### config.mk
export PLATFORM = ihp-sg13g2
export DESIGN_NAME = riscv_fetch_queue
export DESIGN_NICKNAME = d
export VERILOG_FILES = /design/src/rtl/riscv_fetch_queue.sv
export SDC_FILE = /design/constraint.sdc
export NUM_CORES = 1
export LEC_CHECK = 0
export ABC_AREA = 1
export BUFFER_PORTS_ARGS = -buffer_cell sg13g2_buf_2
export CORE_UTILIZATION = 45
export DETAILED_ROUTE_END_ITERATION = 7
export PLACE_DENSITY = 0.66
export RECOVER_POWER = 25
export SLEW_MARGIN = 20
export SYNTH_ARGS = -nofsm -noshare
export SYNTH_HDL_FRONTEND = slang
export SYNTH_SLANG_ARGS = --single-unit
### constraint.sdc
create_clock -name clk -period 2.6 [get_ports clk]
set_input_delay 0.39 -clock clk [delete_from_list [all_inputs] [get_ports clk]]
set_output_delay 0.39 -clock clk [all_outputs]
set_load 0.1 [all_outputs]
### src/rtl/riscv_fetch_queue.sv
// riscv_fetch_queue: instruction-fetch front end.
// A PC generator issues word-aligned icache reads. Each read returns one cycle later.
// Returned words go into a DEPTH-entry prefetch FIFO that decode drains with out_valid/out_ready.
// A branch/jump redirect flushes every queued fetch and every in-flight fetch.
//
// Optional build macro: FETCH_BYPASS_EN. When it is defined, a response that arrives while the
// FIFO is empty drives out_* in the same cycle.
//
// Ports:
//   clk, rst        clock; synchronous active-high reset
//   icache_addr/re  fetch request; the word arrives on instruction one cycle later
//   instruction     icache read data
//   redirect_valid  taken branch/jump; redirect_pc is the target (bits [1:0] ignored)
//   out_valid/ready head-entry handshake towards decode
//   out_inst/pc     head instruction and its PC
//   fq_count        FIFO occupancy
module riscv_fetch_queue #(
   parameter int unsigned       ADDR_W   = 32,
   parameter int unsigned       DATA_W   = 32,
   parameter int unsigned       DEPTH    = 4,
   parameter logic [ADDR_W-1:0] RESET_PC = '0
) (
   input  logic                     clk,
   input  logic                     rst,
   output logic [ADDR_W-1:0]        icache_addr,
   output logic                     icache_re,
   input  logic [DATA_W-1:0]        instruction,
   input  logic                     redirect_valid,
   input  logic [ADDR_W-1:0]        redirect_pc,
   output logic                     out_valid,
   input  logic                     out_ready,
   output logic [DATA_W-1:0]        out_inst,
   output logic [ADDR_W-1:0]        out_pc,
   output logic [$clog2(DEPTH):0]   fq_count
);

   localparam int unsigned PTR_W = $clog2(DEPTH);
   localparam int unsigned CNT_W = PTR_W + 1;
   localparam logic [CNT_W-1:0] DEPTH_C = CNT_W'(DEPTH);

   logic [ADDR_W-1:0] r_fetch_pc;
   logic [ADDR_W-1:0] r_infl_pc;
   logic              r_inflight;
   logic              r_infl_epoch;
   logic              r_epoch;
   logic [DATA_W-1:0] r_mem_inst [DEPTH];
   logic [ADDR_W-1:0] r_mem_pc   [DEPTH];
   logic [PTR_W-1:0]  r_wr_ptr;
   logic [PTR_W-1:0]  r_rd_ptr;
   logic [CNT_W-1:0]  r_count;

   logic [ADDR_W-1:0] w_redir_addr;
   logic              w_credit_ok;
   logic              w_issue;
   logic              w_resp;
   logic              w_empty;
   logic              w_bypass;
   logic              w_fifo_pop;
   logic              w_push;
   logic              w_unused;

   assign w_unused     = ^redirect_pc[1:0];
   assign w_redir_addr = {redirect_pc[ADDR_W-1:2], 2'b00};
   assign w_empty      = (r_count == '0);

   // Credits come from registered state only. A pop in this cycle does not free a slot until the
   // next cycle.
   assign w_credit_ok  = (r_count + CNT_W'(r_inflight)) < DEPTH_C;
   assign w_issue      = ~rst & (redirect_valid | w_credit_ok);

   // A response tagged with a stale epoch belongs to a flushed stream.
   // A redirect in the response cycle also kills the response.
   assign w_resp       = ~rst & r_inflight & (r_infl_epoch == r_epoch) & ~redirect_valid;

`ifdef FETCH_BYPASS_EN
   assign w_bypass     = w_resp & w_empty;
`else
   assign w_bypass     = 1'b0;
`endif

   assign w_fifo_pop   = ~w_empty & out_ready & ~redirect_valid;
   // A bypassed word that decode accepts never enters the FIFO.
   assign w_push       = w_resp & ~(w_bypass & out_ready);

   always_comb begin
      icache_re   = w_issue;
      icache_addr = redirect_valid ? w_redir_addr : r_fetch_pc;
      out_valid   = ~rst & (~w_empty | w_bypass);
      out_inst    = w_bypass ? instruction : r_mem_inst[r_rd_ptr];
      out_pc      = w_bypass ? r_infl_pc   : r_mem_pc[r_rd_ptr];
      fq_count    = rst ? '0 : r_count;
   end

   always_ff @(posedge clk) begin
      if (rst) begin
         r_fetch_pc   <= RESET_PC;
         r_infl_pc    <= '0;
         r_inflight   <= 1'b0;
         r_infl_epoch <= 1'b0;
         r_epoch      <= 1'b0;
         r_wr_ptr     <= '0;
         r_rd_ptr     <= '0;
         r_count      <= '0;
      end else begin
         r_inflight <= w_issue;
         if (w_issue) begin
            r_infl_pc    <= icache_addr;
            r_infl_epoch <= redirect_valid ? ~r_epoch : r_epoch;
         end
         if (redirect_valid) begin
            r_epoch    <= ~r_epoch;
            r_fetch_pc <= w_redir_addr + ADDR_W'(4);
            r_wr_ptr   <= '0;
            r_rd_ptr   <= '0;
            r_count    <= '0;
         end else begin
            if (w_issue)    r_fetch_pc <= r_fetch_pc + ADDR_W'(4);
            if (w_push)     r_wr_ptr   <= r_wr_ptr + PTR_W'(1);
            if (w_fifo_pop) r_rd_ptr   <= r_rd_ptr + PTR_W'(1);
            r_count <= r_count + CNT_W'(w_push) - CNT_W'(w_fifo_pop);
         end
      end
   end

   always_ff @(posedge clk) begin
      if (w_push) begin
         r_mem_inst[r_wr_ptr] <= instruction;
         r_mem_pc[r_wr_ptr]   <= r_infl_pc;
      end
   end

endmodule

### ihp-sg13g2_excerpts/config.mk
# From ihp-sg13g2/config.mk (excerpt)
# A value set with ?= is a default, which the design's own settings replace.
export DONT_USE_CELLS += \
sg13g2_lgcp_1 \
sg13g2_sighold \
sg13g2_slgcp_1 \
sg13g2_dfrbp_2
export IO_PLACER_V ?= Metal2
export IO_PLACER_H ?= Metal3
export MIN_ROUTING_LAYER    ?= Metal2
export MAX_ROUTING_LAYER    ?= Metal5
### ihp-sg13g2_excerpts/tech.lef
# From ihp-sg13g2/lef/sg13g2_tech.lef (excerpt)
LAYER Metal1
  TYPE ROUTING ;
  DIRECTION HORIZONTAL ;
  PITCH 0.42 ;
  WIDTH 0.16 ;
END Metal1
LAYER Metal2
  TYPE ROUTING ;
  DIRECTION VERTICAL ;
  PITCH 0.48 ;
  WIDTH 0.20 ;
END Metal2
LAYER Metal3
  TYPE ROUTING ;
  DIRECTION HORIZONTAL ;
  PITCH 0.42 ;
  WIDTH 0.20 ;
END Metal3
LAYER Metal4
  TYPE ROUTING ;
  DIRECTION VERTICAL ;
  PITCH 0.48 ;
  WIDTH 0.20 ;
END Metal4
LAYER Metal5
  TYPE ROUTING ;
  DIRECTION HORIZONTAL ;
  PITCH 0.42 ;
  WIDTH 0.20 ;
END Metal5
# From ihp-sg13g2/lef/sg13g2_stdcell.lef (excerpt)
SITE CoreSite
  CLASS CORE ;
  SIZE 0.48 BY 3.78 ;
END CoreSite
### ihp-sg13g2_excerpts/setRC.tcl
# From ihp-sg13g2/setRC.tcl (excerpt)
# Resistance in kohm and capacitance in pF, per um of wire. Final timing uses extracted values instead.
set_layer_rc -layer Metal2 -resistance 2.53519E-03 -capacitance 1.69121E-04
set_layer_rc -layer Metal3 -resistance 1.54329E-03 -capacitance 1.82832E-04
set_layer_rc -layer Metal4 -resistance 6.31424E-04 -capacitance 1.66454E-04
set_layer_rc -layer Metal5 -resistance 6.84051E-04 -capacitance 8.57431E-05
set_wire_rc -signal -resistance 2.07259E-03 -capacitance 1.73072E-04
set_wire_rc -clock -resistance 2.48603E-03 -capacitance 1.44812E-04
### ihp-sg13g2_excerpts/cells.lib
/* Excerpt of the cell library that the flow read, with its values unchanged. Cells: for some kinds
   of gate, the type with the most instances after synthesis of the first run. Some cells of the
   worst setup path after synthesis of the first run are included. Some of that path's arcs have
   their delay table, with only the index points near the path's slews and loads. Other cells,
   attributes and tables are omitted. */
/* ihp-sg13g2/lib/sg13g2_stdcell_typ_1p20V_25C.lib */
library (sg13g2_stdcell_typ_1p20V_25C) {
  delay_model : table_lookup;
  capacitive_load_unit (1,pf);
  leakage_power_unit : "1pW";
  time_unit : "1ns";
  voltage_unit : "1V";
  nom_temperature : 25;
  nom_voltage : 1.2;
  operating_conditions (sg13g2_stdcell_typ_1p20V_25C) {
    process : 1;
    temperature : 25;
    voltage : 1.2;
  }
  lu_table_template (TIMING_DELAY_7x7ds1) {
    variable_1 : input_net_transition;
    variable_2 : total_output_net_capacitance;
  }
  cell (sg13g2_a21oi_1) {
    area : 9.072;
    cell_leakage_power : 114.477;
    pin (Y) {
      direction : "output";
      function : "!((A1*A2)+B1)";
      max_capacitance : 0.3;
      timing () {
        related_pin : "A1";
        timing_sense : negative_unate;
        timing_type : combinational;
        cell_rise (TIMING_DELAY_7x7ds1) {
          index_1 ("0.0186, 0.0966");
          index_2 ("0.001, 0.0234");
          values ( \
            "0.0469102, 0.178703", \
            "0.0726478, 0.211162" \
          );
        }
      }
    }
    pin (A1) {
      direction : "input";
      capacitance : 0.00301392;
    }
    pin (A2) {
      direction : "input";
      capacitance : 0.00304949;
    }
    pin (B1) {
      direction : "input";
      capacitance : 0.00287829;
    }
  }
  cell (sg13g2_buf_16) {
    area : 45.36;
    pin (X) {
      direction : "output";
      function : "A";
      max_capacitance : 4.8;
      timing () {
        related_pin : "A";
        timing_sense : positive_unate;
        timing_type : combinational;
        cell_rise (TIMING_DELAY_7x7ds1) {
          index_1 ("0.0186, 0.0966");
          index_2 ("0.001, 0.3744");
          values ( \
            "0.0559696, 0.129942", \
            "0.09361, 0.168776" \
          );
        }
      }
    }
    pin (A) {
      direction : "input";
      capacitance : 0.0170499;
    }
  }
  cell (sg13g2_dfrbpq_1) {
    area : 48.9888;
    cell_leakage_power : 510.516;
    pin (Q) {
      direction : "output";
      function : "IQ";
      max_capacitance : 0.3;
    }
    pin (CLK) {
      direction : "input";
      capacitance : 0.00276968;
    }
    pin (D) {
      direction : "input";
      capacitance : 0.00141962;
    }
    pin (RESET_B) {
      direction : "input";
      capacitance : 0.00508666;
    }
    ff (IQ,IQN) {
      clear : "RESET_B'";
      clocked_on : "CLK";
      next_state : "D";
    }
  }
  cell (sg13g2_inv_1) {
    area : 5.4432;
    pin (Y) {
      direction : "output";
      function : "!(A)";
      max_capacitance : 0.3;
      timing () {
        related_pin : "A";
        timing_sense : negative_unate;
        timing_type : combinational;
        cell_rise (TIMING_DELAY_7x7ds1) {
          index_1 ("0.174, 0.3294");
          index_2 ("0.001, 0.0234");
          values ( \
            "0.0494593, 0.16103", \
            "0.06145, 0.213087" \
          );
        }
      }
    }
    pin (A) {
      direction : "input";
      capacitance : 0.00286745;
    }
  }
  cell (sg13g2_nand2_1) {
    area : 7.2576;
    cell_leakage_power : 81.2456;
    pin (Y) {
      direction : "output";
      function : "!(A*B)";
      max_capacitance : 0.3;
      timing () {
        related_pin : "A";
        timing_sense : negative_unate;
        timing_type : combinational;
        cell_rise (TIMING_DELAY_7x7ds1) {
          index_1 ("0.0186, 0.0966");
          index_2 ("0.001, 0.0234");
          values ( \
            "0.022718, 0.0868603", \
            "0.0437056, 0.129513" \
          );
        }
      }
    }
    pin (A) {
      direction : "input";
      capacitance : 0.00288593;
    }
    pin (B) {
      direction : "input";
      capacitance : 0.00297812;
    }
  }
  cell (sg13g2_nor2_1) {
    area : 7.2576;
    pin (Y) {
      direction : "output";
      function : "!(A+B)";
      max_capacitance : 0.3;
      timing () {
        related_pin : "B";
        timing_sense : negative_unate;
        timing_type : combinational;
        cell_rise (TIMING_DELAY_7x7ds1) {
          index_1 ("0.0186, 0.0966, 0.174");
          index_2 ("0.0648, 0.108, 0.18");
          values ( \
            "0.406183, 0.654438, 1.06774", \
            "0.442158, 0.690831, 1.10461", \
            "0.476635, 0.725244, 1.14" \
          );
        }
        cell_fall (TIMING_DELAY_7x7ds1) {
          index_1 ("0.6408, 1.263");
          index_2 ("0.001, 0.0234");
          values ( \
            "0.0873237, 0.280785", \
            "0.10902, 0.384406" \
          );
        }
      }
    }
    pin (A) {
      direction : "input";
      capacitance : 0.00304068;
    }
    pin (B) {
      direction : "input";
      capacitance : 0.00291906;
    }
  }
  cell (sg13g2_o21ai_1) {
    area : 9.072;
    cell_leakage_power : 126.64;
    pin (Y) {
      direction : "output";
      function : "!((A1+A2)*B1)";
      max_capacitance : 0.3;
    }
    pin (A1) {
      direction : "input";
      capacitance : 0.00337155;
    }
    pin (A2) {
      direction : "input";
      capacitance : 0.0033406;
    }
    pin (B1) {
      direction : "input";
      capacitance : 0.00320963;
    }
  }
}
; ---- Cells and area after synthesis of the first run, for the excerpt's cell types
[synth_cells_by_type]
columns = cell_type, count, total_area_um2
row1 = nand2_1, 340, 2467.6
row2 = dfrbpq_1, 320, 15676.4
row3 = a21oi_1, 252, 2286.1
row4 = o21ai_1, 251, 2277.1
row5 = inv_1, 116, 631.4
row6 = nor2_1, 115, 834.6
row7 = buf_16, 2, 90.7
row8 = other types (24), 313, 2973.2
row9 = all cells, 1709, 27237.2

; ---- Worst setup path after synthesis of the first run, arc by arc
; No wires, ideal clock.
[synth_launch]
kind = input-to-reg
input_arrival_ns = 0.3900
[synth_arcs]
columns = cell_type, pins, edge_in_out, input_slew_ns, fanout, load_cap_pF, cell_delay_ns
row1 = buf_16, A->X, rise->rise, 0.0000, 8, 0.0689, 0.0604
row2 = buf_4, A->X, rise->rise, 0.0302, 10, 0.0356, 0.1054
row3 = buf_2, A->X, rise->rise, 0.0523, 10, 0.0300, 0.1169
row4 = buf_1, A->X, rise->rise, 0.0720, 10, 0.0302, 0.1576
row5 = buf_2, A->X, rise->rise, 0.1313, 10, 0.0297, 0.1494
row6 = nor2_1, A->Y, rise->fall, 0.0734, 1, 0.0028, 0.0490
row7 = nand2_1, A->Y, fall->rise, 0.0307, 3, 0.0094, 0.0514
row8 = inv_1, A->Y, rise->fall, 0.0540, 8, 0.0203, 0.0841
row9 = nor2_1, B->Y, fall->rise, 0.0725, 3, 0.1059, 0.6676
row10 = nor2_1, B->Y, rise->fall, 0.8697, 7, 0.0203, 0.2879
row11 = inv_1, A->Y, fall->rise, 0.2279, 6, 0.0153, 0.1337
row12 = buf_1, A->X, rise->rise, 0.1076, 10, 0.0349, 0.1844
row13 = nand3_1, B->Y, rise->fall, 0.1502, 1, 0.0030, 0.1052
row14 = a21oi_1, A1->Y, fall->rise, 0.0660, 1, 0.0014, 0.0650
[synth_path_end]
arrival_ns = 2.6079
required_time_ns = 2.4735
slack_ns = -0.1344

==> flow_metrics.env, run 1 <==
export IMPL_metal4_length_um=1153
export IMPL_critPathLaunchType="input pin"
export IMPL_ctsRootBufferMaster="buf_8"
export IMPL_hpwlAfterDp_um=40640
export IMPL_fin_nets=2393
export IMPL_vias=12555
export IMPL_crit_arrival_ns=2.02
export IMPL_final_cell_mix="nand2_1, dfrbpq_1, tiehi"
export IMPL_slew_headroom_pct=79.95
export IMPL_power_internal_uw=10190
export IMPL_antenna_found_initial=0
export IMPL_drv_slew=0
export IMPL_grt_use_total_pct=8.421
export IMPL_worst_slack_ns=0.1856
export IMPL_p_sw_share_pct=22.85
export IMPL_n_antenna_cell=0
export IMPL_power_switching_uw=3019
export IMPL_crit_family="buffers and inverters"
export IMPL_r2r_slack_ns=0.59
export IMPL_ys_warn_count=1
export IMPL_clock_sinks=320
export IMPL_synthesis_area_sq_mm=0.02724
export IMPL_fmax_ghz=0.4142
export IMPL_wirelength_um=51500
export IMPL_critPathKind="in -> out"
export IMPL_grt_setup_unrepaired="no"
export IMPL_wl_metal3_um=24750
export IMPL_wl_metal2_um=25600
export IMPL_max_cap_violations=0
export IMPL_die_area_sq_mm=0.07898
export IMPL_worstSkewPairLatency_ns=0.31
export IMPL_cts_resized=0
export IMPL_place_gp_congestion=0.5237
export IMPL_cts_hold_buf=0
export IMPL_first_iter_violations=482
export IMPL_rows=64
export IMPL_cts_buffers=49
export IMPL_start_util_pct=45.82
export IMPL_ys_seq_area_share_pct=57.56
export IMPL_ys_seq_elements=320
export IMPL_holdCritPathClass="in -> reg"
export IMPL_grt_max_degree=9
export IMPL_power_per_cell_area_mw_per_mm2=387.6
export IMPL_grt_pass1_vias=13059
export IMPL_core_area_sq_mm=0.05945
export IMPL_drc_errors=0
export IMPL_htreeDepth=3
export IMPL_combPwrFrac_pct=15.8
export IMPL_clockBufferDepth=3
export IMPL_yosys_area_share_simple_pct=15.67
export IMPL_worst_pin_slew_ns=0.5027
export IMPL_pwr_share_clk_pct=29.3
export IMPL_drive_gt1_share_pct=10.25
export IMPL_p_seq_share_pct=55.0
export IMPL_status="finished clean"
export IMPL_chipWidth_um=281.0
export IMPL_crit_required_ns=2.21
export IMPL_muxShareOfSynthArea_pct=0
export IMPL_netlist_instances=1709
export IMPL_synth_compound_area_share_pct=19.41
export IMPL_drtPass1Iterations=4
export IMPL_syn_area_per_cell_sq_um=15.94
export IMPL_fill_cells=3295
export IMPL_crit_buf_inv=10
export IMPL_syn2layout_area_growth_pct=25.13
export IMPL_portBuffers=162
export IMPL_clkSlewWorstSetupHoldPaths_ns=0.03
export IMPL_fin_skew_ns=0.005658
export IMPL_synth_comb_area_leader="compound AO/OA/AOI/OAI gates"
export IMPL_tns_ns=0
export IMPL_path_cells="buf_2, buf_1, buf_1, buf_8, buf_2, buf_2, buf_1, buf_1, nor2_1, nand2b_1, inv_1, buf_2"
export IMPL_cts_tree="done"
export IMPL_finalHoldViolCount=0
export IMPL_tap_cells=0
export IMPL_preCtsSetupSlack_ns=0.1064
export IMPL_drv_fanout=0
export IMPL_cp_slowest_cell="buf_2"
export IMPL_grt_first_pass_wirelength_um=82120
export IMPL_setup_viol_count_final=0
export IMPL_gr_total_overflow=0
export IMPL_ys_types=31
export IMPL_worst_setup_path_end_kind="output port"
export IMPL_die_h_um=281.0
export IMPL_avgRoutedWirePerCell_um=22.17
export IMPL_ant_nets=0
export IMPL_peakVddDrop_uv=13800
export IMPL_leakagePower_uw=1.758
export IMPL_cp_max_fo=8
export IMPL_io_pins=169
export IMPL_synthXorXnorAreaFrac_pct=1.066
export IMPL_slowest_delay_ns=0.24
export IMPL_vias_per_cell=5.405
export IMPL_post_cts_setup_buffer_count=0
export IMPL_period_share_pct=92.86
export IMPL_min_period_ns=2.414
export IMPL_final_common_cell="nand2_1"
## path summary, 6_finish.rpt
check | depth (start not counted) | start | endpoint
worst max-delay path | 12 | redirect_valid | icache_addr[26]
worst min-delay path | 2 | rst | r_epoch
worst max register to register | 14 | r_fetch_pc[5] | r_fetch_pc[30]
worst min register to register | 2 | r_mem_inst[0][18] | r_mem_inst[0][18]
## sequential cells by signal (all words and copies together) (netlist names), named ones only
| name | cells |
|---|---|
| r_mem_inst | 128 |
| r_mem_pc | 120 |
| r_fetch_pc | 30 |
| r_infl_pc | 30 |
| r_count | 3 |
| r_rd_ptr | 2 |
| r_wr_ptr | 2 |
| r_epoch | 1 |
| r_infl_epoch | 1 |
| r_inflight | 1 |
## layer usage
layer	part of all wire (%)	GRT usage, %	vias to the layer above
Metal5	0	0	-
Metal3	48	14.72	168
Metal4	2.2	0.2918	0
Metal1	-	-	6840
Metal2	50	19.07	5547
## stage by stage
step	std cells	power [uW]	cell area [sq um]	utilization [%]	hold slack, ns
floorplan	2031	8780	29580	-	0.2680
global placement	2274	9387	32200	54.16	0.2779
detailed placement	2274	9414	32200	54.16	0.2813
CTS	2323	13300	34230	57.57	0.2648
global route	2323	13610	34090	57.33	0.2600
finish	2323	13210	34090	57.33	0.2814
## worst reg2reg max path, delay by kind of cell, from the launching register on
| kind | cells | stage delay (ns) |
|---|---|---|
| flip-flops | 1 | 0.17 |
| AND/OR/NAND/NOR | 11 | 1.54 |
| buffers and inverters | 1 | 0.03 |
| AO/OA/AOI/OAI | 2 | 0.14 |
## cells by family (layout without fill, tap and decap cells)
logic type             count (synthesis)  after routing
other                                  2            324
AND/OR/NAND/NOR                      552            552
AO/OA/AOI/OAI                        569            569
buffers and inverters                246            538
flip-flops                           320            320
XOR/XNOR                              20             20
## power by group through the flow
stage	combinational [uW]	sequential, uW	clock [uW]
floorplan	1500	7280	0
finish	2080	7260	3870
detailed placement	2100	7310	0
CTS	2110	7260	3940
global placement	2080	7310	0
global route	2220	7280	4110
## final cells by class
type / instances / area (sq um) / area share (%)
repair buffers: 370 / 3502 / 10.27
multi-input cells: 1141 / 9849 / 28.89
clock buffers: 49 / 2027 / 5.946
flip-flops and latches: 320 / 15680 / 45.99
tie cells: 324 / 2351 / 6.899
inverters: 119 / 680.4 / 1.996
## cells in the mapped netlist, drive strengths merged
| cell type | n | area share (%) |
|---|---|---|
| nor2b | 4 | 0.15 |
| nor3 | 18 | 0.71 |
| nor2 | 116 | 3.1 |
| nor4 | 1 | 0.080 |
| o21ai | 251 | 8.4 |
| tielo | 1 | 0.027 |
| a21oi | 254 | 8.5 |
| a22oi | 64 | 2.5 |
| inv | 119 | 2.5 |
| xnor2 | 19 | 1.0 |
| nand3 | 10 | 0.33 |
| and2 | 2 | 0.067 |
| tiehi | 1 | 0.027 |
| xor2 | 1 | 0.053 |
| nand2 | 349 | 9.4 |
| nand4 | 5 | 0.20 |
| nand3b | 1 | 0.047 |
| dfrbpq | 320 | 58 |
| buf | 127 | 3.7 |
| nand2b | 46 | 1.6 |
No activity file was read; power rests on OpenSTA's default activity.
==> inputs of run 2 (changes only) <==
CTS_CLUSTER_DIAMETER = 200   (was unset)
PLACE_DENSITY = 0.68   (was 0.66)
clock period = 2.2 ns   (was 2.6 ns; I/O delays follow)
==> flow_metrics.env, run 2 (synthesis gave the netlist of run 1 again) <==
export IMPL_ant_nets=0
export IMPL_cts_buffers=49
export IMPL_critPathLaunchType="input pin"
export IMPL_final_cells=2353
export IMPL_max_cap_violations=0
export IMPL_cts_hold_buf=0
export IMPL_first_iter_violations=551
export IMPL_holdPathEnd="r_mem_inst[3][26]"
export IMPL_worst_pin_slew_ns=0.4334
export IMPL_slew_headroom_pct=82.72
export IMPL_fin_skew_ns=0.009632
export IMPL_fin_nets=2423
export IMPL_antenna_found_initial=0
export IMPL_final_cell_mix="nand2_1, dfrbpq_1, tiehi"
export IMPL_drv_fanout=0
export IMPL_io_pins=169
export IMPL_final_area_sq_mm=0.03623
export IMPL_drc_errors=0
export IMPL_p_sw_share_pct=22.51
export IMPL_vias=12779
export IMPL_finalHoldViolCount=0
export IMPL_start_util_pct=45.82
export IMPL_portBuffers=162
export IMPL_combPwrFrac_pct=20.1
export IMPL_hold_path_depth=3
export IMPL_p_seq_share_pct=52.1
export IMPL_drtPass1Iterations=4
export IMPL_largest_reg_flops=128
export IMPL_cts_resized=0
export IMPL_grt_setup_unrepaired="no"
export IMPL_leakagePower_uw=1.702
export IMPL_regMostFlops="r_mem_inst"
export IMPL_wirelength_um=53550
export IMPL_crit_arrival_ns=1.72
export IMPL_dpl_cell_count=2304
export IMPL_htreeDepth=3
export IMPL_holdCritPathClass="in -> reg"
export IMPL_drive_gt1_share_pct=10.71
export IMPL_post_cts_setup_buffer_count=0
export IMPL_clockBufferDepth=3
export IMPL_final_common_cell="nand2_1"
export IMPL_r2r_start="r_fetch_pc[5]"
export IMPL_hpwlAfterDp_um=41640
export IMPL_grt_max_degree=9
export IMPL_cts_tree="done"
export IMPL_clock_sinks=320
export IMPL_chipWidth_um=281.0
export IMPL_vias_per_cell=5.431
export IMPL_syn2layout_area_growth_pct=33.02
export IMPL_pwr_share_clk_pct=27.8
export IMPL_place_area_sq_mm=0.03434
export IMPL_drv_slew=0
export IMPL_cp_max_fo=8
export IMPL_worst_setup_path_end_kind="output port"
export IMPL_gr_total_overflow=0
export IMPL_ctsRootBufferMaster="buf_8"
export IMPL_worstHoldStart="instruction[26]"
export IMPL_power_switching_uw=3704
export IMPL_setup_viol_count_final=0
export IMPL_status="finished clean"
export IMPL_n_antenna_cell=0
export IMPL_tap_cells=0
export IMPL_fmax_ghz=0.4887
export IMPL_reg2reg_to="r_fetch_pc[31]"
export IMPL_place_gp_congestion=0.5256
export IMPL_avgRoutedWirePerCell_um=22.76
export IMPL_rows=64
export IMPL_clkSlewWorstSetupHoldPaths_ns=0.03
export IMPL_power_per_cell_area_mw_per_mm2=454.1
export IMPL_r2r_slack_ns=0.33
export IMPL_die_h_um=281.0
export IMPL_ff2ff_path_depth=14
export IMPL_grt_first_pass_wirelength_um=84650
export IMPL_crit_required_ns=1.87
export IMPL_period_share_pct=93.01
export IMPL_die_area_sq_mm=0.07898
export IMPL_peakVddDrop_uv=11160
export IMPL_min_period_ns=2.046
export IMPL_core_area_sq_mm=0.05945
export IMPL_critPathKind="in -> out"
export IMPL_grt_pass1_vias=13267
export IMPL_grt_use_total_pct=8.734
export IMPL_reg_largest_list="r_mem_inst x128, r_mem_pc x120"
export IMPL_power_internal_uw=12750
export IMPL_worstSkewPairLatency_ns=0.31
-- run 2: cell count changes in the layout (fill, tap and decap cells not counted) --
cell	delta
buf_1	+20
inv_1	-4
buf_8	+7
inv_2	+4
buf_16	+50
buf_2	-45
buf_4	-2
-- run 2: power groups by stage --
stage	registers, uW	clock network (uW)	logic, uW
finish	8580	4570	3310
global route	8610	4840	3480
CTS	8580	4630	3330
detailed placement	8640	0	3320
global placement	8630	0	3300
floorplan	8600	0	1780
-- run 2: routing by layer --
metal | wire, um | global-route usage, % | part of all wire [%] | vias to the layer above
Metal5 | 10 | 0 | 0.019 | -
Metal4 | 1059 | 0.1459 | 2.0 | 2
Metal3 | 25360 | 15.06 | 47 | 202
Metal2 | 27120 | 20.21 | 51 | 5670
Metal1 | - | - | - | 6905
-- run 2: how the worst max path moves through the flow --
stage          slack (ns)  cells past startpoint               to           start
5_1_grt              0.03                      6     out_inst[27]       flip-flop
2_1_floorplan       -0.12                     17   r_fetch_pc[31]  redirect_valid
4_1_cts              0.08                     13  icache_addr[24]  redirect_valid
6_report             0.15                     13  icache_addr[24]  redirect_valid
3_3_place_gp        0.008                     15   r_fetch_pc[31]  redirect_valid
3_5_place_dp       0.0008                     14   r_fetch_pc[31]  redirect_valid
-- run 2: cell type report --
class                      count  area (sq um)
multi-input combinational   1141          9849
sequential                   320         15680
timing repair buffer         400          5643
clock buffer                  49          2027
fill                        3105         23220
inverter                     119         687.7
tie                          324          2351
-- run 2: through the flow --
stage               setup WS [ns]  util [%]  setup TNS [ns]  power [uW]  hold slack (ns)
floorplan                 -0.1207         -         -0.2572       10380           0.2680
detailed placement      0.0008185     57.75               0       11960           0.2814
global route              0.02642     60.94               0       16930           0.2302
CTS                       0.08471     61.16               0       16550           0.2224
global placement         0.008173     57.73               0       11930           0.2770
finish                     0.1538     60.94               0       16460           0.2511
-- run 2: critical path: stages --
cell and delay [ns]:
buf_4 0.12, buf_2 0.12, buf_2 0.12, buf_8 0.09, buf_2 0.11, buf_2 0.14, buf_8 0.10, buf_1 0.12
nand2b_1 0.08, nand2b_1 0.05, buf_1 0.10, inv_1 0.09, buf_8 0.13
